This design was run with modified .lib files in place of the original ASAP7 PDK's. Gate delays, capacitances and power were changed (see the excerpt below), so these are not the results of the original ASAP7. The PDK's .lef, .gds and wire RC files are unchanged.

$ cat config.mk
export PLATFORM = asap7
export DESIGN_NAME = pipe_stage_skid
export DESIGN_NICKNAME = d
export VERILOG_FILES = /design/src/rtl/pipe_pkg.sv /design/src/rtl/sat_counter.sv /design/src/rtl/pipe_stage_skid.sv
export SDC_FILE = /design/constraint.sdc
export NUM_CORES = 1
export LEC_CHECK = 0
export ABC_AREA = 1
export BUFFER_PORTS_ARGS = -buffer_cell BUFx2_ASAP7_75t_R
export CORE_MARGIN = 0.5
export CORE_UTILIZATION = 51
export CORNER = TC
export CTS_BUF_LIST = BUFx16f_ASAP7_75t_R
export DETAILED_ROUTE_END_ITERATION = 10
export PLACE_DENSITY = 0.78
export REMOVE_ABC_BUFFERS = 1
export SETUP_SLACK_MARGIN = 10.0
export SYNTH_ARGS = -nofsm -noshare
export SYNTH_HDL_FRONTEND = slang
export SYNTH_SLANG_ARGS = --single-unit
export TC_NLDM_LIB_FILES = /design/modified/asap7sc7p5t_AO_RVT_TT_nldm_211120.lib /design/modified/asap7sc7p5t_INVBUF_RVT_TT_nldm_220122.lib /design/modified/asap7sc7p5t_OA_RVT_TT_nldm_211120.lib /design/modified/asap7sc7p5t_SIMPLE_RVT_TT_nldm_211120.lib /design/modified/asap7sc7p5t_SEQ_RVT_TT_nldm_220123.lib
$ cat constraint.sdc
# times in ps, capacitances in fF
create_clock -name clk -period 320 [get_ports clk]
set_clock_uncertainty 20 [all_clocks]
set_input_delay 64 -clock clk [delete_from_list [all_inputs] [get_ports clk]]
set_output_delay 64 -clock clk [all_outputs]
set_load 5 [all_outputs]
$ cat src/rtl/pipe_pkg.sv
// pipe_pkg: shared occupancy encoding and NOP defaults for elastic pipeline stages
package pipe_pkg;
   localparam logic [1:0] EMPTY = 2'd0;
   localparam logic [1:0] ONE = 2'd1;
   localparam logic [1:0] FULL = 2'd2;
   localparam logic [31:0] RV32_NOP = 32'h0000_0013;
   localparam logic [7:0] CTRL_NOP_DEF = 8'h00;
endpackage

$ cat src/rtl/sat_counter.sv
// sat_counter: saturating up-counter with priority synchronous clear
module sat_counter #(
   parameter int CNT_W = 16
) (
   input  logic             clk,
   input  logic             rst_n,
   input  logic             inc,
   input  logic             clr,
   output logic [CNT_W-1:0] cnt
);
   always_ff @(posedge clk or negedge rst_n)
      if (!rst_n) cnt <= '0;
      else if (clr) cnt <= '0;
      else if (inc && cnt != '1) cnt <= cnt + 1'b1;
endmodule

$ cat src/rtl/pipe_stage_skid.sv
// pipe_stage_skid: elastic pipeline register with 2-entry skid buffer, flush and stall counter
module pipe_stage_skid
   import pipe_pkg::*;
#(
   parameter int DATA_W = 32,
   parameter int CTRL_W = 8,
   parameter logic [CTRL_W-1:0] CTRL_NOP = CTRL_W'(CTRL_NOP_DEF),
   parameter bit FLUSH_DATA = 1'b1,
   parameter logic [DATA_W-1:0] DATA_NOP = DATA_W'(RV32_NOP),
   parameter int CNT_W = 16
) (
   input  logic              clk,
   input  logic              rst_n,
   input  logic              flush_i,
   input  logic              in_valid_i,
   output logic              in_ready_o,
   input  logic [CTRL_W-1:0] in_ctrl_i,
   input  logic [DATA_W-1:0] in_data_i,
   output logic              out_valid_o,
   input  logic              out_ready_i,
   output logic [CTRL_W-1:0] out_ctrl_o,
   output logic [DATA_W-1:0] out_data_o,
   output logic [1:0]        occupancy_o,
   input  logic              clr_cnt_i,
   output logic [CNT_W-1:0]  stall_cnt_o
);
   logic [1:0] state, state_n;
   logic [CTRL_W-1:0] skid_ctrl;
   logic [DATA_W-1:0] skid_data;
   logic in_fire, out_fire, load_main, to_skid, pop_skid, drain;
   assign out_valid_o = state != EMPTY;
   assign occupancy_o = state;
   assign in_fire = in_valid_i & in_ready_o;
   assign out_fire = out_valid_o & out_ready_i;
   always_comb begin
      load_main = in_fire & (state == EMPTY | (state == ONE & out_fire));
      to_skid = in_fire & state == ONE & ~out_fire;
      pop_skid = out_fire & state == FULL;
      drain = out_fire & ~in_fire & state == ONE;
      state_n = flush_i ? EMPTY : pop_skid ? ONE : to_skid ? FULL : drain ? EMPTY : load_main ? ONE : state;
   end
   // Flush wins over every handshake; a beat accepted in the flush cycle is dropped.
   always_ff @(posedge clk or negedge rst_n)
      if (!rst_n) begin
         state <= EMPTY;
         in_ready_o <= 1'b1;
         out_ctrl_o <= CTRL_NOP;
         out_data_o <= DATA_NOP;
         skid_ctrl <= CTRL_NOP;
         skid_data <= DATA_NOP;
      end else begin
         state <= state_n;
         in_ready_o <= state_n != FULL;
         if (flush_i) begin
            out_ctrl_o <= CTRL_NOP;
            skid_ctrl <= CTRL_NOP;
            if (FLUSH_DATA) begin
               out_data_o <= DATA_NOP;
               skid_data <= DATA_NOP;
            end
         end else begin
            if (load_main) begin
               out_ctrl_o <= in_ctrl_i;
               out_data_o <= in_data_i;
            end else if (pop_skid) begin
               out_ctrl_o <= skid_ctrl;
               out_data_o <= skid_data;
            end else if (drain) out_ctrl_o <= CTRL_NOP;
            if (to_skid) begin
               skid_ctrl <= in_ctrl_i;
               skid_data <= in_data_i;
            end else if (pop_skid) skid_ctrl <= CTRL_NOP;
         end
      end
   sat_counter #(.CNT_W(CNT_W)) u_stall_cnt (
      .clk(clk),
      .rst_n(rst_n),
      .inc(out_valid_o & ~out_ready_i),
      .clr(clr_cnt_i),
      .cnt(stall_cnt_o)
   );
endmodule

$ cat asap7_excerpts/config.mk
# Some lines of asap7/config.mk
# A value set with ?= is a default, which the design's own settings replace.
export DONT_USE_CELLS          = *x1p*_ASAP7* *xp*_ASAP7*
export DONT_USE_CELLS          += SDF* ICG*
export PLACE_DENSITY ?= 0.60
export MIN_ROUTING_LAYER       ?= M2
export MIN_CLK_ROUTING_LAYER   ?= M4
export MAX_ROUTING_LAYER       ?= M7
$ cat asap7_excerpts/tech.lef
# Some lines of asap7/lef/asap7_tech_1x_201209.lef
LAYER M2
  TYPE ROUTING ;
  DIRECTION HORIZONTAL ;
  WIDTH 0.018 ;
  PITCH 0.045 0.036 ;
END M2
LAYER M3
  TYPE ROUTING ;
  DIRECTION VERTICAL ;
  PITCH 0.036 ;
  WIDTH 0.018 ;
END M3
LAYER M4
  TYPE ROUTING ;
  DIRECTION HORIZONTAL ;
  PITCH 0.048 ;
  WIDTH 0.024 ;
END M4
LAYER M5
  TYPE ROUTING ;
  DIRECTION VERTICAL ;
  PITCH 0.048 ;
  WIDTH 0.024 ;
END M5
LAYER M6
  TYPE ROUTING ;
  DIRECTION HORIZONTAL ;
  PITCH 0.064 ;
  WIDTH 0.032 ;
END M6
LAYER M7
  TYPE ROUTING ;
  DIRECTION VERTICAL ;
  PITCH 0.064 ;
  WIDTH 0.032 ;
  TYPE ROUTING ;
  DIRECTION VERTICAL ;
END M7
# Some lines of asap7/lef/asap7sc7p5t_28_R_1x_220121a.lef
SITE asap7sc7p5t
  CLASS CORE ;
  SIZE 0.054 BY 0.270 ;
END asap7sc7p5t
$ cat asap7_excerpts/setRC.tcl
# Some lines of asap7/setRC.tcl
# kohm/um and fF/um, for estimates until the routed wires are extracted.
set_layer_rc -layer M2 -resistance 4.62311E-02 -capacitance 1.84542E-01
set_layer_rc -layer M3 -resistance 3.63251E-02 -capacitance 1.53955E-01
set_layer_rc -layer M4 -resistance 2.03083E-02 -capacitance 1.89434E-01
set_layer_rc -layer M5 -resistance 1.93005E-02 -capacitance 1.71593E-01
set_layer_rc -layer M6 -resistance 1.18619E-02 -capacitance 1.76146E-01
set_layer_rc -layer M7 -resistance 1.25311E-02 -capacitance 1.47030E-01
set_wire_rc -signal -resistance 3.23151E-02 -capacitance 1.73323E-01
set_wire_rc -clock -resistance 5.13971E-02 -capacitance 1.44549E-01
$ cat asap7_excerpts/modified/cells.lib
/* modified .lib: these are not the original PDK's values */
/* An excerpt, not the whole library; the values are the modified ones that the flow read. Cells:
   for some kinds of gate, the type with the most total area after synthesis of run 1. It also
   covers part of the worst setup path after synthesis of run 1. Some of that path's arcs have their
   delay table, with only the index points near the path's slews and loads. Further tables are
   examples, with their first few index points only. All files have the units and conditions of the
   first. Everything else is left out. */
/* /design/modified/asap7sc7p5t_AO_RVT_TT_nldm_211120.lib (modified) */
library (asap7sc7p5t_AO_RVT_TT_nldm_211120) {
  delay_model : table_lookup;
  capacitive_load_unit (1,ff);
  leakage_power_unit : "1pW";
  time_unit : "1ps";
  voltage_unit : "1V";
  nom_voltage : 0.7;
  lu_table_template (delay_template_7x7_x1) {
    variable_1 : input_net_transition;
    variable_2 : total_output_net_capacitance;
  }
  power_lut_template (power_template_7x7_x1) {
    variable_1 : input_transition_time;
    variable_2 : total_output_net_capacitance;
  }
  cell (AO21x1_ASAP7_75t_R) {
    area : 0.08748;
    leakage_power () {
      value : 47.3199;
    }
    pin (Y) {
      direction : output;
      function : "(A1 * A2) + (B)";
      internal_power () {
        related_pin : "B";
        when : "(!A1 * !A2)";
        rise_power (power_template_7x7_x1) {
          index_1 ("5, 10, 20");
          index_2 ("0.72, 1.44");
          values ( \
            "0.12634, 0.131408", \
            "0.12114, 0.125921", \
            "0.116045, 0.120075" \
          );
        }
      }
    }
    pin (A1) {
      direction : input;
      capacitance : 0.578266;
    }
    pin (A2) {
      direction : input;
      capacitance : 0.592821;
    }
    pin (B) {
      direction : input;
      capacitance : 0.593566;
    }
  }
  cell (AOI21x1_ASAP7_75t_R) {
    area : 0.11664;
    pin (Y) {
      direction : output;
      function : "(!A1 * !B) + (!A2 * !B)";
      timing () {
        related_pin : "A2";
        timing_sense : negative_unate;
        timing_type : combinational;
        cell_rise (delay_template_7x7_x1) {
          index_1 ("10, 20");
          index_2 ("0.36, 0.72");
          values ( \
            "7.9599, 9.06727", \
            "9.7259, 11.0107" \
          );
        }
      }
    }
    pin (A1) {
      direction : input;
      capacitance : 1.15702;
    }
    pin (A2) {
      direction : input;
      capacitance : 1.00182;
    }
    pin (B) {
      direction : input;
      capacitance : 1.17974;
    }
  }
}
/* /design/modified/asap7sc7p5t_INVBUF_RVT_TT_nldm_220122.lib (modified) */
library (asap7sc7p5t_INVBUF_RVT_TT_nldm_211120) {
  lu_table_template (delay_template_7x7_x1) {
    variable_1 : input_net_transition;
    variable_2 : total_output_net_capacitance;
  }
  cell (BUFx2_ASAP7_75t_R) {
    area : 0.0729;
    leakage_power () {
      value : 96.8625;
    }
    pin (Y) {
      direction : output;
      function : "A";
      timing () {
        related_pin : "A";
        timing_sense : positive_unate;
        timing_type : combinational;
        cell_rise (delay_template_7x7_x1) {
          index_1 ("5, 10, 20");
          index_2 ("1.44, 2.88");
          values ( \
            "12.1688, 14.5512", \
            "13.4461, 15.7785", \
            "15.7675, 18.1156" \
          );
        }
      }
    }
    pin (A) {
      direction : input;
      capacitance : 0.502222;
    }
  }
  cell (INVx1_ASAP7_75t_R) {
    area : 0.04374;
    leakage_power () {
      value : 26.091;
    }
    pin (Y) {
      direction : output;
      function : "!A";
      timing () {
        related_pin : "A";
        timing_sense : negative_unate;
        timing_type : combinational;
        cell_rise (delay_template_7x7_x1) {
          index_1 ("40, 80");
          index_2 ("1.44, 2.88");
          values ( \
            "16.7659, 22.8712", \
            "22.7799, 31.38" \
          );
        }
      }
    }
    pin (A) {
      direction : input;
      capacitance : 0.588932;
    }
  }
}
/* /design/modified/asap7sc7p5t_OA_RVT_TT_nldm_211120.lib (modified) */
library (asap7sc7p5t_OA_RVT_TT_nldm_211120) {
  lu_table_template (delay_template_7x7_x1) {
    variable_1 : input_net_transition;
    variable_2 : total_output_net_capacitance;
  }
  cell (OAI21x1_ASAP7_75t_R) {
    area : 0.11664;
    leakage_power () {
      value : 56.034;
    }
    pin (Y) {
      direction : output;
      function : "(!A1 * !A2) + (!B)";
      timing () {
        related_pin : "A1";
        timing_sense : negative_unate;
        timing_type : combinational;
        cell_rise (delay_template_7x7_x1) {
          index_1 ("5, 10, 20");
          index_2 ("0.72, 1.44, 2.88");
          values ( \
            "9.60839, 12.2587, 17.5186", \
            "11.0192, 13.6961, 18.9892", \
            "13.9455, 16.7614, 22.0729" \
          );
        }
      }
    }
    pin (A1) {
      direction : input;
      capacitance : 1.13465;
    }
    pin (A2) {
      direction : input;
      capacitance : 0.971547;
    }
    pin (B) {
      direction : input;
      capacitance : 1.2757;
    }
  }
}
/* /design/modified/asap7sc7p5t_SIMPLE_RVT_TT_nldm_211120.lib (modified) */
library (asap7sc7p5t_SIMPLE_RVT_TT_nldm_211120) {
  lu_table_template (delay_template_7x7_x1) {
    variable_1 : input_net_transition;
    variable_2 : total_output_net_capacitance;
  }
  power_lut_template (power_template_7x7_x1) {
    variable_1 : input_transition_time;
    variable_2 : total_output_net_capacitance;
  }
  cell (AND2x2_ASAP7_75t_R) {
    area : 0.08748;
    leakage_power () {
      value : 70.3994;
    }
    pin (Y) {
      direction : output;
      function : "(A * B)";
      timing () {
        related_pin : "A";
        timing_sense : positive_unate;
        timing_type : combinational;
        cell_rise (delay_template_7x7_x1) {
          index_1 ("5, 10, 20");
          index_2 ("1.44, 2.88");
          values ( \
            "25.1156, 29.7469", \
            "26.6812, 31.2986", \
            "29.665, 34.2744" \
          );
        }
      }
    }
    pin (A) {
      direction : input;
      capacitance : 0.420494;
    }
    pin (B) {
      direction : input;
      capacitance : 0.4579;
    }
  }
  cell (NAND2x1_ASAP7_75t_R) {
    area : 0.08748;
    leakage_power () {
      value : 66.6019;
    }
    pin (Y) {
      direction : output;
      function : "(!A) + (!B)";
    }
    pin (A) {
      direction : input;
      capacitance : 0.861459;
    }
    pin (B) {
      direction : input;
      capacitance : 0.861588;
    }
  }
  cell (NAND3x2_ASAP7_75t_R) {
    area : 0.2916;
    pin (Y) {
      direction : output;
      function : "(!A) + (!B) + (!C)";
      timing () {
        related_pin : "B";
        timing_sense : negative_unate;
        timing_type : combinational;
        cell_rise (delay_template_7x7_x1) {
          index_1 ("40, 80");
          index_2 ("1.44, 2.88, 5.76");
          values ( \
            "22.6374, 26.3811, 32.5639", \
            "31.1515, 35.9558, 44.4205" \
          );
        }
      }
    }
    pin (A) {
      direction : input;
      capacitance : 2.30014;
    }
    pin (B) {
      direction : input;
      capacitance : 2.2484;
    }
    pin (C) {
      direction : input;
      capacitance : 2.07466;
    }
  }
  cell (NOR2x1_ASAP7_75t_R) {
    area : 0.08748;
    leakage_power () {
      value : 54.9821;
    }
    pin (Y) {
      direction : output;
      function : "(!A * !B)";
      internal_power () {
        related_pin : "B";
        rise_power (power_template_7x7_x1) {
          index_1 ("5, 10, 20");
          index_2 ("0.72, 1.44");
          values ( \
            "0.230362, 0.234877", \
            "0.223058, 0.230005", \
            "0.218044, 0.221745" \
          );
        }
      }
    }
    pin (A) {
      direction : input;
      capacitance : 1.20163;
    }
    pin (B) {
      direction : input;
      capacitance : 1.22062;
    }
  }
  cell (NOR2x2_ASAP7_75t_R) {
    area : 0.1458;
    pin (Y) {
      direction : output;
      function : "(!A * !B)";
      timing () {
        related_pin : "A";
        timing_sense : negative_unate;
        timing_type : combinational;
        cell_fall (delay_template_7x7_x1) {
          index_1 ("10, 20, 40, 80");
          index_2 ("2.88, 5.76, 11.52");
          values ( \
            "13.2931, 18.2559, 28.0426", \
            "16.9188, 21.9034, 31.6379", \
            "22.5676, 28.8336, 38.9252", \
            "30.141, 38.8679, 52.3232" \
          );
        }
      }
    }
    pin (A) {
      direction : input;
      capacitance : 2.31695;
    }
    pin (B) {
      direction : input;
      capacitance : 2.461;
    }
  }
  cell (OR3x1_ASAP7_75t_R) {
    area : 0.08748;
    leakage_power () {
      value : 73.102;
    }
    pin (Y) {
      direction : output;
      function : "(A) + (B) + (C)";
      timing () {
        related_pin : "A";
        timing_sense : positive_unate;
        timing_type : combinational;
        cell_rise (delay_template_7x7_x1) {
          index_1 ("5, 10");
          index_2 ("0.72, 1.44");
          values ( \
            "17.5622, 21.6018", \
            "19.7741, 23.8061" \
          );
        }
      }
    }
    pin (A) {
      direction : input;
      capacitance : 0.532358;
    }
    pin (B) {
      direction : input;
      capacitance : 0.497756;
    }
    pin (C) {
      direction : input;
      capacitance : 0.498013;
    }
  }
  cell (TIEHIx1_ASAP7_75t_R) {
    area : 0.04374;
    leakage_power () {
      value : 0.543636;
    }
    pin (H) {
      direction : output;
      function : "1";
    }
  }
}
/* /design/modified/asap7sc7p5t_SEQ_RVT_TT_nldm_220123.lib (modified) */
library (asap7sc7p5t_SEQ_RVT_TT_nldm_220123) {
  lu_table_template (delay_template_7x7) {
    variable_1 : input_net_transition;
    variable_2 : total_output_net_capacitance;
  }
  power_lut_template (passive_power_template_7x1) {
    variable_1 : input_transition_time;
  }
  cell (DFFASRHQNx1_ASAP7_75t_R) {
    area : 0.37908;
    leakage_power () {
      value : 170.247;
    }
    pin (QN) {
      direction : output;
      function : "IQN";
      timing () {
        related_pin : "CLK";
        timing_sense : non_unate;
        timing_type : rising_edge;
        cell_rise (delay_template_7x7) {
          index_1 ("5, 10");
          index_2 ("1.44, 2.88, 5.76, 11.52");
          values ( \
            "70.026, 80.602, 98.0948, 128.2", \
            "72.1625, 82.7457, 100.24, 130.345" \
          );
        }
      }
    }
    pin (CLK) {
      direction : input;
      capacitance : 0.467528;
      internal_power () {
        when : "(!D * !RESETN * !SETN * !QN)";
        rise_power (passive_power_template_7x1) {
          index_1 ("5, 10");
          values ( \
            "0.443243, 0.438419" \
          );
        }
      }
    }
    pin (D) {
      direction : input;
      capacitance : 0.567296;
    }
    pin (RESETN) {
      direction : input;
      capacitance : 0.747188;
    }
    pin (SETN) {
      direction : input;
      capacitance : 1.09024;
    }
    ff (IQN,IQNN) {
      clear : "!SETN";
      clocked_on : "CLK";
      next_state : "!D";
      preset : "!RESETN";
    }
  }
}
(results with the modified .lib)
# Word level (Yosys, flattened, before mapping)

Cells that the tools add are included.

$add $sub $neg: 1
Muxes and demuxes: 19
Equality and inequality tests: 4
Reduce and logical (&&, ||, !) cells: 8
Bitwise operators: 14

Operator list:

| kind                                          | number |
|---|---|
| 2-to-1 mux 32 bit                             | 5 |
| 2-to-1 mux 8 bit                              | 7 |
| 2-to-1 mux 16 bit                             | 2 |
| adder 16 x 1 -> 16 bit, second input constant | 1 |
| inequality test 16 bit, second input constant | 1 |
| AND 1 bit                                     | 10 |
| 2-to-1 mux 2 bit                              | 5 |
| nonzero test 2 bit                            | 3 |
| nonzero test 3 bit                            | 2 |
| nonzero test 4 bit                            | 1 |
| NOT 1 bit                                     | 3 |
| == test 2 x 1 -> 1 bit, second input constant | 1 |
| == test 2 bit, second input constant          | 1 |
| logical NOT 2 bit                             | 1 |
| inequality test 2 bit, second input constant  | 1 |
| logical AND 1 bit                             | 1 |
| OR 1 bit                                      | 1 |

Input bits: 46
Word-level logic and storage cells: 53
Output and inout bits: 60
Register bits: 99

# Logic depth before layout (Yosys ltp)

Gate-level depths: netlist of run 1.

Depth after elaboration: 11
Depth in mapped cells: 9

# Cells and area by module

From an unflattened synthesis of run 1, not the netlist that was laid out.

Cell total of the unflattened synthesis: 703
Area, all modules: 94.128 um^2

By module, submodules not included:

| module          | area each (um^2) | instances | cells an instance | seq. area each (um^2) |
|---|---|---|---|---|
| pipe_stage_skid | 74.825           | 1         | 549               | 31.464 |
| sat_counter     | 19.304           | 1         | 154               | 6.065 |

# Worst setup path before layout of run 1

No wires, ideal clock.

Path type: reg-to-reg
From: register u_stall_cnt.cnt[0]
To: register u_stall_cnt.cnt[2]
Clock period less this slack: 324.2 ps
Arrival time: 276.9 ps
Buffers on the path: 0
Cell stages (with the launch flop): 9
Slack: -4.2 ps
Library setup time: 27.3 ps
Cells stage by stage: DFFASRHQNx1 NOR2x2 NAND2x2 NOR2x2 NAND3x2 NAND2x1 INVx1 NAND2x1 AOI21x1

Longest elaborated chain between the ends: 3
Elaborated cells on any way between the ends: 6
Those cells by class: add/sub (1); eq/ne (1); mux (2); reduce/logical (2)

RTL lines:

| item                                                             | line              | text |
|---|---|---|
| from (decl)                                                      | sat_counter.sv:9  | `output logic [CNT_W-1:0] cnt` |
| from (signal assigned)                                           | sat_counter.sv:14 | `else if (inc && cnt != '1) cnt <= cnt + 1'b1;` |
| adder 16 x 1 -> 16 bit or inequality test 16 bit (tied branches) | sat_counter.sv:14 |  |
| 2-to-1 mux 16 bit or logical AND 1 bit (tied branches)           | sat_counter.sv:14 |  |
| 2-to-1 mux 16 bit or nonzero test 2 bit (tied branches)          | -                 |  |

Parallel ways exist; a longest one is shown, timed or not. The select of a mux whose other input is x is not followed.
A chain may end at the register's enable or synchronous reset.

# Worst setup path after layout of run 1

From: register state[1], in the netlist occupancy_o[1]
To: register out_data_o[10]

Longest elaborated chain between the ends: 7
Elaborated cells on any way between the ends: 12
Those cells by class: eq/ne (2); mux (2); bitwise (5); reduce/logical (3)

RTL lines:

| item                   | line                  | text |
|---|---|---|
| from (decl)            | pipe_stage_skid.sv:27 | `logic [1:0] state, state_n;` |
| from (signal assigned) | pipe_stage_skid.sv:52 | `state <= state_n;` |
| nonzero test 2 bit     | pipe_stage_skid.sv:31 | `assign out_valid_o = state != EMPTY;` |
| AND 1 bit              | pipe_stage_skid.sv:34 | `assign out_fire = out_valid_o & out_ready_i;` |
| AND 1 bit              | pipe_stage_skid.sv:36 | `load_main = in_fire & (state == EMPTY \| (state == ONE & out_fire));` |
| OR 1 bit               | pipe_stage_skid.sv:36 |  |
| AND 1 bit              | pipe_stage_skid.sv:36 |  |
| 2-to-1 mux 32 bit      | pipe_stage_skid.sv:62 | `if (load_main) begin` |
| 2-to-1 mux 32 bit      | pipe_stage_skid.sv:54 | `if (flush_i) begin` |
| to (signal assigned)   | pipe_stage_skid.sv:64 | `out_data_o <= in_data_i;` |
| to (signal assigned)   | pipe_stage_skid.sv:67 | `out_data_o <= skid_data;` |
| to (decl)              | pipe_stage_skid.sv:22 | `output logic [DATA_W-1:0] out_data_o,` |

Parallel ways exist; a longest one is shown, timed or not.

# Use of the excerpt's cells after synthesis of run 1

Instances and area:

| library cell                  | number | area (um^2) |
|---|---|---|
| DFFASRHQNx1                   | 99     | 37.529 |
| NOR2x1                        | 77     | 6.736 |
| AO21x1                        | 75     | 6.561 |
| INVx1                         | 124    | 5.424 |
| NAND2x1                       | 31     | 2.712 |
| OAI21x1                       | 17     | 1.983 |
| AOI21x1                       | 13     | 1.516 |
| BUFx2                         | 18     | 1.312 |
| NOR2x2                        | 4      | 0.583 |
| AND2x2                        | 6      | 0.525 |
| NAND3x2                       | 1      | 0.292 |
| OR3x1                         | 3      | 0.262 |
| TIEHIx1                       | 1      | 0.044 |
| types not in the excerpt (15) | 85     | 11.474 |
| total                         | 554    | 76.953 |

# Worst setup path after synthesis of run 1, arc by arc

No wires, ideal clock.

Path type: reg-to-reg
Clock arrival at the launching flip-flop: 0.0 ps

Arc by arc:

| library cell | pins      | edge in and out | input slew (ps) | load capacitance (fF) | arc delay (ps) |
|---|---|---|---|---|---|
| DFFASRHQNx1  | CLK -> QN | rise -> rise    | 0.0             | 4.55                  | 88.6 |
| NOR2x2       | A -> Y    | rise -> fall    | 65.9            | 3.67                  | 29.6 |
| NAND2x2      | B -> Y    | fall -> rise    | 31.0            | 5.43                  | 24.7 |
| NOR2x2       | A -> Y    | rise -> fall    | 31.5            | 10.46                 | 34.0 |
| NAND3x2      | B -> Y    | fall -> rise    | 44.8            | 2.71                  | 27.1 |
| NAND2x1      | B -> Y    | rise -> fall    | 29.6            | 6.48                  | 29.7 |
| INVx1        | A -> Y    | fall -> rise    | 43.0            | 2.57                  | 22.1 |
| NAND2x1      | B -> Y    | rise -> fall    | 26.3            | 1.00                  | 11.7 |
| AOI21x1      | A2 -> Y   | fall -> rise    | 13.4            | 0.57                  | 9.2 |

Arrival time: 276.9 ps
Data required time: 272.7 ps
Slack: -4.2 ps

(results with the modified .lib)
==> run metrics, run 1 <==
Inserted Clock Buffers 9; number of routed nets with antenna violations 0; Placed Cells between 800 and 900; CTS sink cnt 99; most numerous cell on the critical path NOR2x2; vias per std cell 6.306; M2 usage 0.2290; non-filler instance count after layout between 800 and 900; PD cells approximately 12000 nW/µm²; die width 13.28 µm; worst reg2reg setup slack approximately 24 ps; status completed; IO Port Bufs around 110; worst slew pin tran between 100 and 150 ps; Leak between 30 and 40 nW; Seq/Total Area, Yosys 0.4877; post-synthesis sequential element count between 90 and 100; CTS Root Cell BUFx16f; startpoint types flop; # setup viols final 0; crit-path max FO 32; M3 Use GR 0.2174; synthesized netlist cell count 554; part of the cycle the worst path needs 0.9263; Worst-path clk slew around 8.9 ps; CTS tree built; first-pass GRT wire length between 2000 and 2500 µm; grt ovf 0; post-synth cell types 28; I/O pin total about 110; fillers between 800 and 900; Post-synth ARST share 1.000; Die Ht approximately 13 µm; post-DP HPWL a little over 1000 µm; cell family with most CP delay simple AND/OR/NAND/NOR gates; Layout area overhead 23.10%; DRC 0; final hold vios 0; WL/cell roughly 1.6 µm; global placer's final weighted congestion roughly 0.54; Avg Cell Area, Syn about 0.14 µm²; Synth Flop Type DFFASRHQNx1; Initial DRT Pass Iterations 3; HP Class input port to async pin; Total GRT Usage 0.1032; # rows 45; max incr delay on CP between 60 and 70 ps; Post-layout nets between 800 and 900; H-tree levels 3; clk buf depth 2; Critical-path top delay cell DFFASRHQNx1; pin count of the biggest net entering global routing 34; Pins Over Slew Limit 0; initial core utilization 0.5190; worst skew pair latency between 30 and 40 ps; Critical Path, Cell by Cell BUFx3 -> INVx3 -> AND3x2 -> NOR2x2 -> NAND2x2 -> INVx2 -> NOR2x2 -> BUFx6f -> AO21x1; fraction of layout cells with a size suffix above 1 0.2172; CP Buf/Inv Count 4; Min Hold Slack ~8.0 ps; routed wire length between 1000 and 1500 µm; Setup CP Type flop to flop; RSZ-0062 raised after global routing no; max_cap viols 0; die footprint approximately 180 µm²; Slew headroom 0.6197; core area ~150 µm²; min Tclk post-route a little under 300 ps; Max IR drop VDD approximately 5000 µV; gr busiest metal M2; Max Freq approximately 3400 MHz; Ys Warns 1; GR Layer Usage M4 0.02603; routed via count 5417; number of global-route vias before repair approximately 5300; worst endpoint required time 310 ps; ant diodes 0; hold-fix buffers at CTS 0; critical path data arrival time around 290 ps; CP Capture Type flop; 1st-iter DRT viols about 120; Synth Cell Area 76.95 µm²
==> what timing repair did <==
action	CTS	global route
endpoints found under the setup margin	0	58
gates resized for setup	0	1
setup buffers	0	2
==> cell usage after synthesis (2+ instances only) <==
library cell | n | area share
INVx1 | 124 | 0.070
DFFASRHQNx1 | 99 | 0.49
NOR2x1 | 77 | 0.088
AO21x1 | 75 | 0.085
NAND2x1 | 31 | 0.035
AO22x1 | 29 | 0.049
BUFx2 | 18 | 0.017
OAI21x1 | 17 | 0.026
AOI22x1 | 14 | 0.027
AOI21x1 | 13 | 0.020
NAND3x1 | 9 | 0.019
OAI22x1 | 8 | 0.015
AND2x2 | 6 | 0.0068
BUFx3 | 6 | 0.0068
NAND2x2 | 5 | 0.0095
NOR2x2 | 4 | 0.0076
OA21x2 | 3 | 0.0040
OR3x1 | 3 | 0.0034
AOI211x1 | 2 | 0.0045
BUFx6f | 2 | 0.0038
INVx2 | 2 | 0.0015
==> layout by cell type (no fill, tap or decap) <==
cell type and n:
DFFASRHQNx1 99, NOR3x1 1, OA21x2 3, NAND3x2 1, NAND2x2 5, BUFx16f 9, NOR2x1 77, AOI211x1 2
TIEHIx1 99, AND2x2 6, AO21x1 75, BUFx2 105, NAND2x1 31, INVx1 125, NOR2x2 4, INVx3 3
AOI21x1 13, AO22x1 29, OAI21x1 17, OR3x1 3, INVx6 1, AOI22x1 14, BUFx3 20, AND3x2 1
BUFx6f 4, NAND3x1 9, OAI22x1 8, INVx2 5
==> per-stage QoR <==
| stage | utilization | total power, mW | instance area [µm²] | setup TNS [ps] | worst slack (ps) |
|---|---|---|---|---|---|
| finish | 0.6388 | 1.153 | 94.73 | 0 | 23.58 |
| global route | 0.6388 | 1.175 | 94.73 | 0 | 13.87 |
| CTS | 0.6376 | 1.156 | 94.54 | 0 | 10.65 |
| detailed placement | 0.6149 | 0.6341 | 91.18 | 0 | 14.99 |
| global placement | 0.6149 | 0.6326 | 91.18 | 0 | 20.26 |
| floorplan | - | 0.5571 | 78.73 | -8707 | -176.8 |
==> power by group <==
group          switching (mW)  total, mW  leakage [nW]  internal, mW
logic                   0.111      0.198          25.8        0.0872
registers              0.0144      0.432          8.75         0.417
clock network           0.142      0.523          3.50         0.381
total                   0.267       1.15          38.1         0.886
==> layer usage <==
| metal | vias up | routed length, µm |
|---|---|---|
| M7 | - | 0 |
| M6 | 0 | 0 |
| M5 | 0 | 56 |
| M4 | 76 | 114 |
| M3 | 313 | 736 |
| M2 | 2970 | 509 |
| M1 | 2058 | - |
==> kinds of logic (layout without fill, tap and decap cells) <==
| family | after synthesis | after routing | share of synthesized area |
|---|---|---|---|
| compound gates | 161 | 161 | 0.2304 |
| buf+inv | 155 | 272 | 0.1055 |
| flops | 99 | 99 | 0.4877 |
| other cells | 1 | 99 | 0.0005684 |
| simple gates | 138 | 138 | 0.1758 |
==> layout make-up <==
cell class	count	area, µm²	area share
sequential	99	37.53	0.3962
multi-input combinational	299	31.27	0.3302
timing repair buffer	129	9.987	0.1054
inverter	127	5.628	0.05941
tie	99	4.330	0.04571
clock buffer	9	2.887	0.03048
tap	90	2.624	0.02771
clock inverter	7	0.4666	0.004925
==> worst paths after layout <==
kind / start / end / cells after the start
min in group clk: in_ctrl_i[4] / skid_ctrl[4] / 2
max in group asynchronous: rst_n / skid_data[30] / 2
max: occupancy_o[1] / out_data_o[10] / 9
min: rst_n / out_ctrl_o[2] / 1
max reg2reg: occupancy_o[1] / out_data_o[10] / 9
min reg2reg: skid_data[1] / skid_data[1] / 1
==> flip-flops by register name, indices dropped and copies added, names as in the netlist <==
name and flops:
out_data_o 32, skid_data 32, u_stall_cnt.cnt 16, out_ctrl_o 8, occupancy_o 2, skid_ctrl 8
in_ready_o 1
Note: power is estimated with default switching activity, not from simulation.
==> inputs of run 2 (changes only) <==
--- a/config.mk
+++ b/config.mk
@@ -6,12 +6,12 @@
 export NUM_CORES = 1
 export LEC_CHECK = 0
 export ABC_AREA = 1
-export BUFFER_PORTS_ARGS = -buffer_cell BUFx2_ASAP7_75t_R
 export CORE_MARGIN = 0.5
-export CORE_UTILIZATION = 51
+export CORE_UTILIZATION = 57
 export CORNER = TC
 export CTS_BUF_LIST = BUFx16f_ASAP7_75t_R
 export DETAILED_ROUTE_END_ITERATION = 10
+export DONT_BUFFER_PORTS = 1
 export PLACE_DENSITY = 0.78
 export REMOVE_ABC_BUFFERS = 1
 export SETUP_SLACK_MARGIN = 10.0
(results with the modified .lib)
==> run metrics, run 2 (same netlist as run 1, synthesis figures left out) <==
# rows 42 (-6.7%); HP Start flush_i; Switching Fraction 0.2316 (about the same); pin count of the biggest net entering global routing 100 (+190%); Initial DRT Pass Iterations 3 (unchanged); WL/cell 1.822 µm (+10%); Placed Cells 733 (-13%); Reg-to-Reg End out_data_o[5]; I/O pin total 106 (unchanged); global placer's final weighted congestion 0.5189 (-3.3%); Seq pwr share 0.388 (+0.014); CTS tree built; die footprint 159.2 µm² (-9.7%); part of the cycle the worst path needs 0.9367 (+0.01038); Min Hold Slack 2.903 ps (-5.111 ps); CTS Root Cell BUFx16f; Largest regs out_data_o: 32 flops, skid_data: 32 flops, u_stall_cnt.cnt: 16 flops; core area 131.0 µm² (-12%); max_cap viols 0 (unchanged); DRC 0 (unchanged); IO Port Bufs 0 (-100%); worst reg2reg setup slack 20 ps (-3 ps); worst endpoint required time 310 ps (about the same); min Tclk post-route 299.7 ps (+3.323 ps); worst skew pair latency 33 ps (about the same); Final TNS setup 0 ps (unchanged); Setup CP Type flop to flop; Cell Int Power 853.2 µW (-3.7%); crit-path max FO 32 (unchanged); Max Freq 3336 MHz (-1.1%); initial core utilization 0.5872 (+0.06825); Clk network pwr share 0.470 (+0.016); Comb power frac 0.142 (-0.030); number of global-route vias before repair 4794 (-9.1%); Slew headroom 0.3412 (-0.2786); Hold Path End out_ctrl_o[0]; CTS sink cnt 99 (unchanged); Inserted Clock Buffers 9 (unchanged); Leak 32.02 nW (-16%); grt ovf 0 (unchanged); # setup viols final 0 (unchanged); Layout area overhead 13.60%; critical path data arrival time 290 ps (+4 ps); crit path from occupancy_o[1]; PD cells 12700 nW/µm² (+4.4%); worst slew pin tran 210.8 ps (+89.14 ps); CP Capture Type flop; Hold Path Stages 1; fraction of layout cells with a size suffix above 1 0.1003 (-0.1169); first-pass GRT wire length 2242 µm (-6.4%); non-filler instance count after layout 752 (-12%); die width 12.62 µm (-5.0%); Post-layout nets 711 (-12%); clk buf depth 2 (unchanged); commonest non-fill, non-tap cell in the layout INVx1; R2R Path Start occupancy_o[1]; Pins Over Slew Limit 0 (unchanged); Total GRT Usage 0.1092 (+0.005983); H-tree levels 3 (unchanged); HP Class input port to flop; vias per std cell 6.524 (+3.5%); final hold vios 0 (unchanged); 1st-iter DRT viols 104 (-9.6%); Die Ht 12.62 µm (-5.0%); Psw 257.1 µW (-3.7%); post-DP HPWL 969.4 µm (-5.7%); startpoint types flop; most frequent cells in the layout INVx1, DFFASRHQNx1, TIEHIx1, NOR2x1, AO21x1; Max IR drop VDD 7157 µV (+44%); routed via count 4906 (-9.4%); routed wire length 1370 µm (-3.3%); number of routed nets with antenna violations 0 (unchanged); Reg2Reg Depth 9 (unchanged); Worst-path clk slew 9 ps (about the same); RSZ-0062 raised after global routing no; status completed; fillers 717 (-11%); ant diodes 0 (unchanged)
==> run 2: what timing repair did <==
item                                    4_1_cts  5_1_grt
setup buffers                                 1        1
endpoints found under the setup margin       27       31
hold buffers                                  2        1
endpoints found under the hold margin       100        1
==> run 2: worst max-delay path by stage <==
stage / to / slack (ps)
after detailed placement: out_data_o[3] / 11
final: out_data_o[5] / 20
after CTS: out_data_o[3] / 15
after global placement: out_data_o[3] / 18
after global routing: out_data_o[17] / 14
after floorplan: out_data_o[10] / -177
==> run 2: power by group through the flow <==
stage,clock [mW],sequential (mW),combinational [mW]
after floorplan,0,0.437,0.120
after global placement,0,0.437,0.143
after detailed placement,0,0.438,0.145
after CTS,0.524,0.432,0.154
after global routing,0.536,0.432,0.164
final,0.522,0.431,0.157
==> run 2: worst max-delay path: stages, from the launching register on <==
cell         delay [ps]
DFFASRHQNx1          66
BUFx3                18
INVx3                 5
AND3x2               41
NOR2x2               20
NAND2x2              17
INVx2                16
NOR2x2               11
BUFx4                34
AO21x1               20
==> run 2: stage by stage <==
step                      power (mW)  utilization  area, µm²  setup slack [ps]
after floorplan               0.5571            -      78.73            -176.8
after global placement        0.5803       0.6381      83.62             18.21
after detailed placement      0.5824       0.6381      83.62             11.30
after CTS                      1.111       0.6658      87.25             14.64
after global routing           1.132       0.6671      87.42             13.64
final                          1.110       0.6671      87.42             20.25
==> run 2: area by class of cell <==
class	count	area [µm²]	area share
tie	99	4.330	0.04953
sequential	99	37.53	0.4293
tap	84	2.449	0.02802
timing repair buffer	30	2.931	0.03352
inverter	127	5.628	0.06438
clock inverter	5	0.3937	0.004503
multi-input combinational	299	31.27	0.3577
clock buffer	9	2.887	0.03302
==> run 2: layer usage <==
| metal | routed length, µm | vias up | share of wire | global-route usage |
|---|---|---|---|---|
| M5 | 83 | 0 | 0.061 | 0.05199 |
| M4 | 138 | 89 | 0.10 | 0.03702 |
| M6 | 0 | 0 | 0 | 0 |
| M1 | - | 1858 | - | - |
| M7 | 0 | - | 0 | 0 |
| M3 | 663 | 290 | 0.48 | 0.2119 |
| M2 | 484 | 2669 | 0.35 | 0.2401 |
==> inputs of run 3 (changes only) <==
--- a/config.mk
+++ b/config.mk
@@ -7,12 +7,13 @@
 export LEC_CHECK = 0
 export ABC_AREA = 1
 export CORE_MARGIN = 0.5
-export CORE_UTILIZATION = 57
+export CORE_UTILIZATION = 41
 export CORNER = TC
 export CTS_BUF_LIST = BUFx16f_ASAP7_75t_R
+export CTS_CLUSTER_SIZE = 24
 export DETAILED_ROUTE_END_ITERATION = 10
 export DONT_BUFFER_PORTS = 1
-export PLACE_DENSITY = 0.78
+export PLACE_DENSITY = 0.6
 export REMOVE_ABC_BUFFERS = 1
 export SETUP_SLACK_MARGIN = 10.0
 export SYNTH_ARGS = -nofsm -noshare
(results with the modified .lib)
==> run metrics, run 3 (same netlist as run 1, synthesis figures left out) <==
violated checks hold timing; die footprint 216.1 µm² (+36%); fillers 982 (+37%); vias per std cell 6.446 (-1.2%); min Tclk post-route 307.0 ps (+7.269 ps); part of the cycle the worst path needs 0.9594 (+0.02272); fraction of layout cells with a size suffix above 1 0.1016 (+0.001345); Setup CP Type flop to flop; worst slew pin tran 268.0 ps (+57.20 ps); ant diodes 0 (unchanged); wl on M2 572 µm (+18%); non-filler instance count after layout 769 (+2.3%); DP Worst Slack 8.215 ps (-3.087 ps); routed wl M3 660 µm (-0.45%); Placed Cells 749 (+2.2%); Layout area overhead 15.21%; clk buf depth 2 (unchanged); startpoint types flop; core area 183.7 µm² (+40%); CP Buf/Inv Count 1 (-3); Total GRT Usage 0.08657 (-0.02263); initial core utilization 0.4189 (-0.1683); CTS tree built; # setup viols final 0 (unchanged); Initial DRT Pass Iterations 2 (-1); routed wire length 1455 µm (+6.2%); post-DP HPWL 985.4 µm (+1.7%); critical path data arrival time 297 ps (+8 ps); crit-path max FO 29 (-9.4%); I/O pin total 106 (unchanged); Worst-path clk slew 10 ps (about the same); M4 routed WL 126 µm (-8.7%); Top Layer Used M5; CTS sink cnt 99 (unchanged); IO Port Bufs 0 (unchanged); routed via count 4957 (+1.0%); die width 14.70 µm (+16%); number of global-route vias before repair 4798 (+0.083%); final hold vios 2 (+2); number of routed nets with antenna violations 0 (unchanged); first-pass GRT wire length 2354 µm (+5.0%); Min Hold Slack -3.340 ps (-6.243 ps); crit path from occupancy_o[0]; Max Freq 3257 MHz (-2.4%); Pins Over Slew Limit 0 (unchanged); worst skew pair latency 34 ps (about the same); R2R Path Start occupancy_o[0]; global placer's final weighted congestion 0.5309 (+2.3%); RSZ-0062 raised after global routing no; # rows 50 (+19%); Max IR drop VDD 4591 µV (-36%); DRC 0 (unchanged); 1st-iter DRT viols 135 (+30%); Final TNS setup 0 ps (unchanged); status complete, but fails checks; Die Ht 14.70 µm (+16%); pin count of the biggest net entering global routing 100 (unchanged); Multi-input gate area 31.38 µm² (+0.33%); Largest regs out_data_o: 32 flops, skid_data: 32 flops, u_stall_cnt.cnt: 16 flops; worst endpoint required time 310 ps (about the same); Setup WS post-layout 12.98 ps (-7.269 ps); PD cells 12780 nW/µm² (+0.61%); Critical-path top delay cell DFFASRHQNx1; most frequent cells in the layout INVx1, DFFASRHQNx1, TIEHIx1, NOR2x1, AO21x1; WL/cell 1.892 µm (+3.9%); Inserted Clock Buffers 9 (unchanged); Critical Path, Cell by Cell AND3x4 -> NOR2x2 -> NAND2x2 -> BUFx6f -> NOR2x1 -> AO21x1; Seq. cell area 37.53 µm² (unchanged); max_cap viols 0 (unchanged); CP Capture Type flop; commonest non-fill, non-tap cell in the layout INVx1; CTS Root Cell BUFx16f; Slew headroom 0.1624 (-0.1787); cell family with most CP delay simple AND/OR/NAND/NOR gates; HP Class input port to async pin; Post-layout nets 710 (-0.14%); grt ovf 0 (unchanged); max incr delay on CP 93 ps (+27 ps); H-tree levels 3 (unchanged); Leak 32.29 nW (+0.86%)
run 3: metal layers:
layer	vias to the layer above	GRT usage
M7	-	0
M6	0	0
M5	0	0.03950
M4	79	0.02496
M3	246	0.1636
M2	2774	0.2006
M1	1858	-
run 3: path summary, 6_finish.rpt:
path	to	slack (ps)	cells after the start
setup / recovery	out_data_o[28]	13	6
hold reg to reg	skid_data[4]	44	1
hold / removal	out_ctrl_o[3]	-3	1
min in group clk	out_ctrl_o[6]	3	1
max in group asynchronous	in_ready_o	121	1
setup reg to reg	out_data_o[28]	13	6
run 3: worst register-to-register path, stage by stage (launching register included):
cell         delay, ps
DFFASRHQNx1         93
AND3x4              58
NOR2x2              19
NAND2x2             14
BUFx6f              23
NOR2x1              41
AO21x1              16
run 3: layout make-up:
cell class | instances | share of cell area
clock buffer | 9 | 0.03256
clock inverter | 7 | 0.01184
inverter | 127 | 0.06348
multi-input combinational | 299 | 0.3539
sequential | 99 | 0.4233
tap | 100 | 0.03289
tie | 99 | 0.04884
timing repair buffer | 29 | 0.03322
run 3: power breakdown:
part           total, mW  switching, mW  internal, mW
Clock              0.545          0.155         0.390
Sequential         0.432         0.0147         0.417
Combinational      0.156          0.101        0.0548
Total               1.13          0.271         0.862
run 3: repair_timing:
| action | CTS | global route |
|---|---|---|
| setup buffers | 0 | 1 |
| pin swaps | 0 | 0 |
| endpoints found under the setup margin | 29 | 32 |
| hold buffers | 3 | 0 |
| hold endpoints to repair | 104 | 0 |
run 3: per-stage QoR:
stage / hold slack [ps] / utilization / power (mW) / instance area, µm²
6_report: -3.340 / 0.4826 / 1.133 / 88.66
5_1_grt: 2.332 / 0.4826 / 1.159 / 88.66
4_1_cts: 0.8004 / 0.4816 / 1.139 / 88.47
3_5_place_dp: 19.53 / 0.4583 / 0.5852 / 84.20
3_3_place_gp: 19.23 / 0.4583 / 0.5841 / 84.20
2_1_floorplan: 10.93 / - / 0.5571 / 78.73
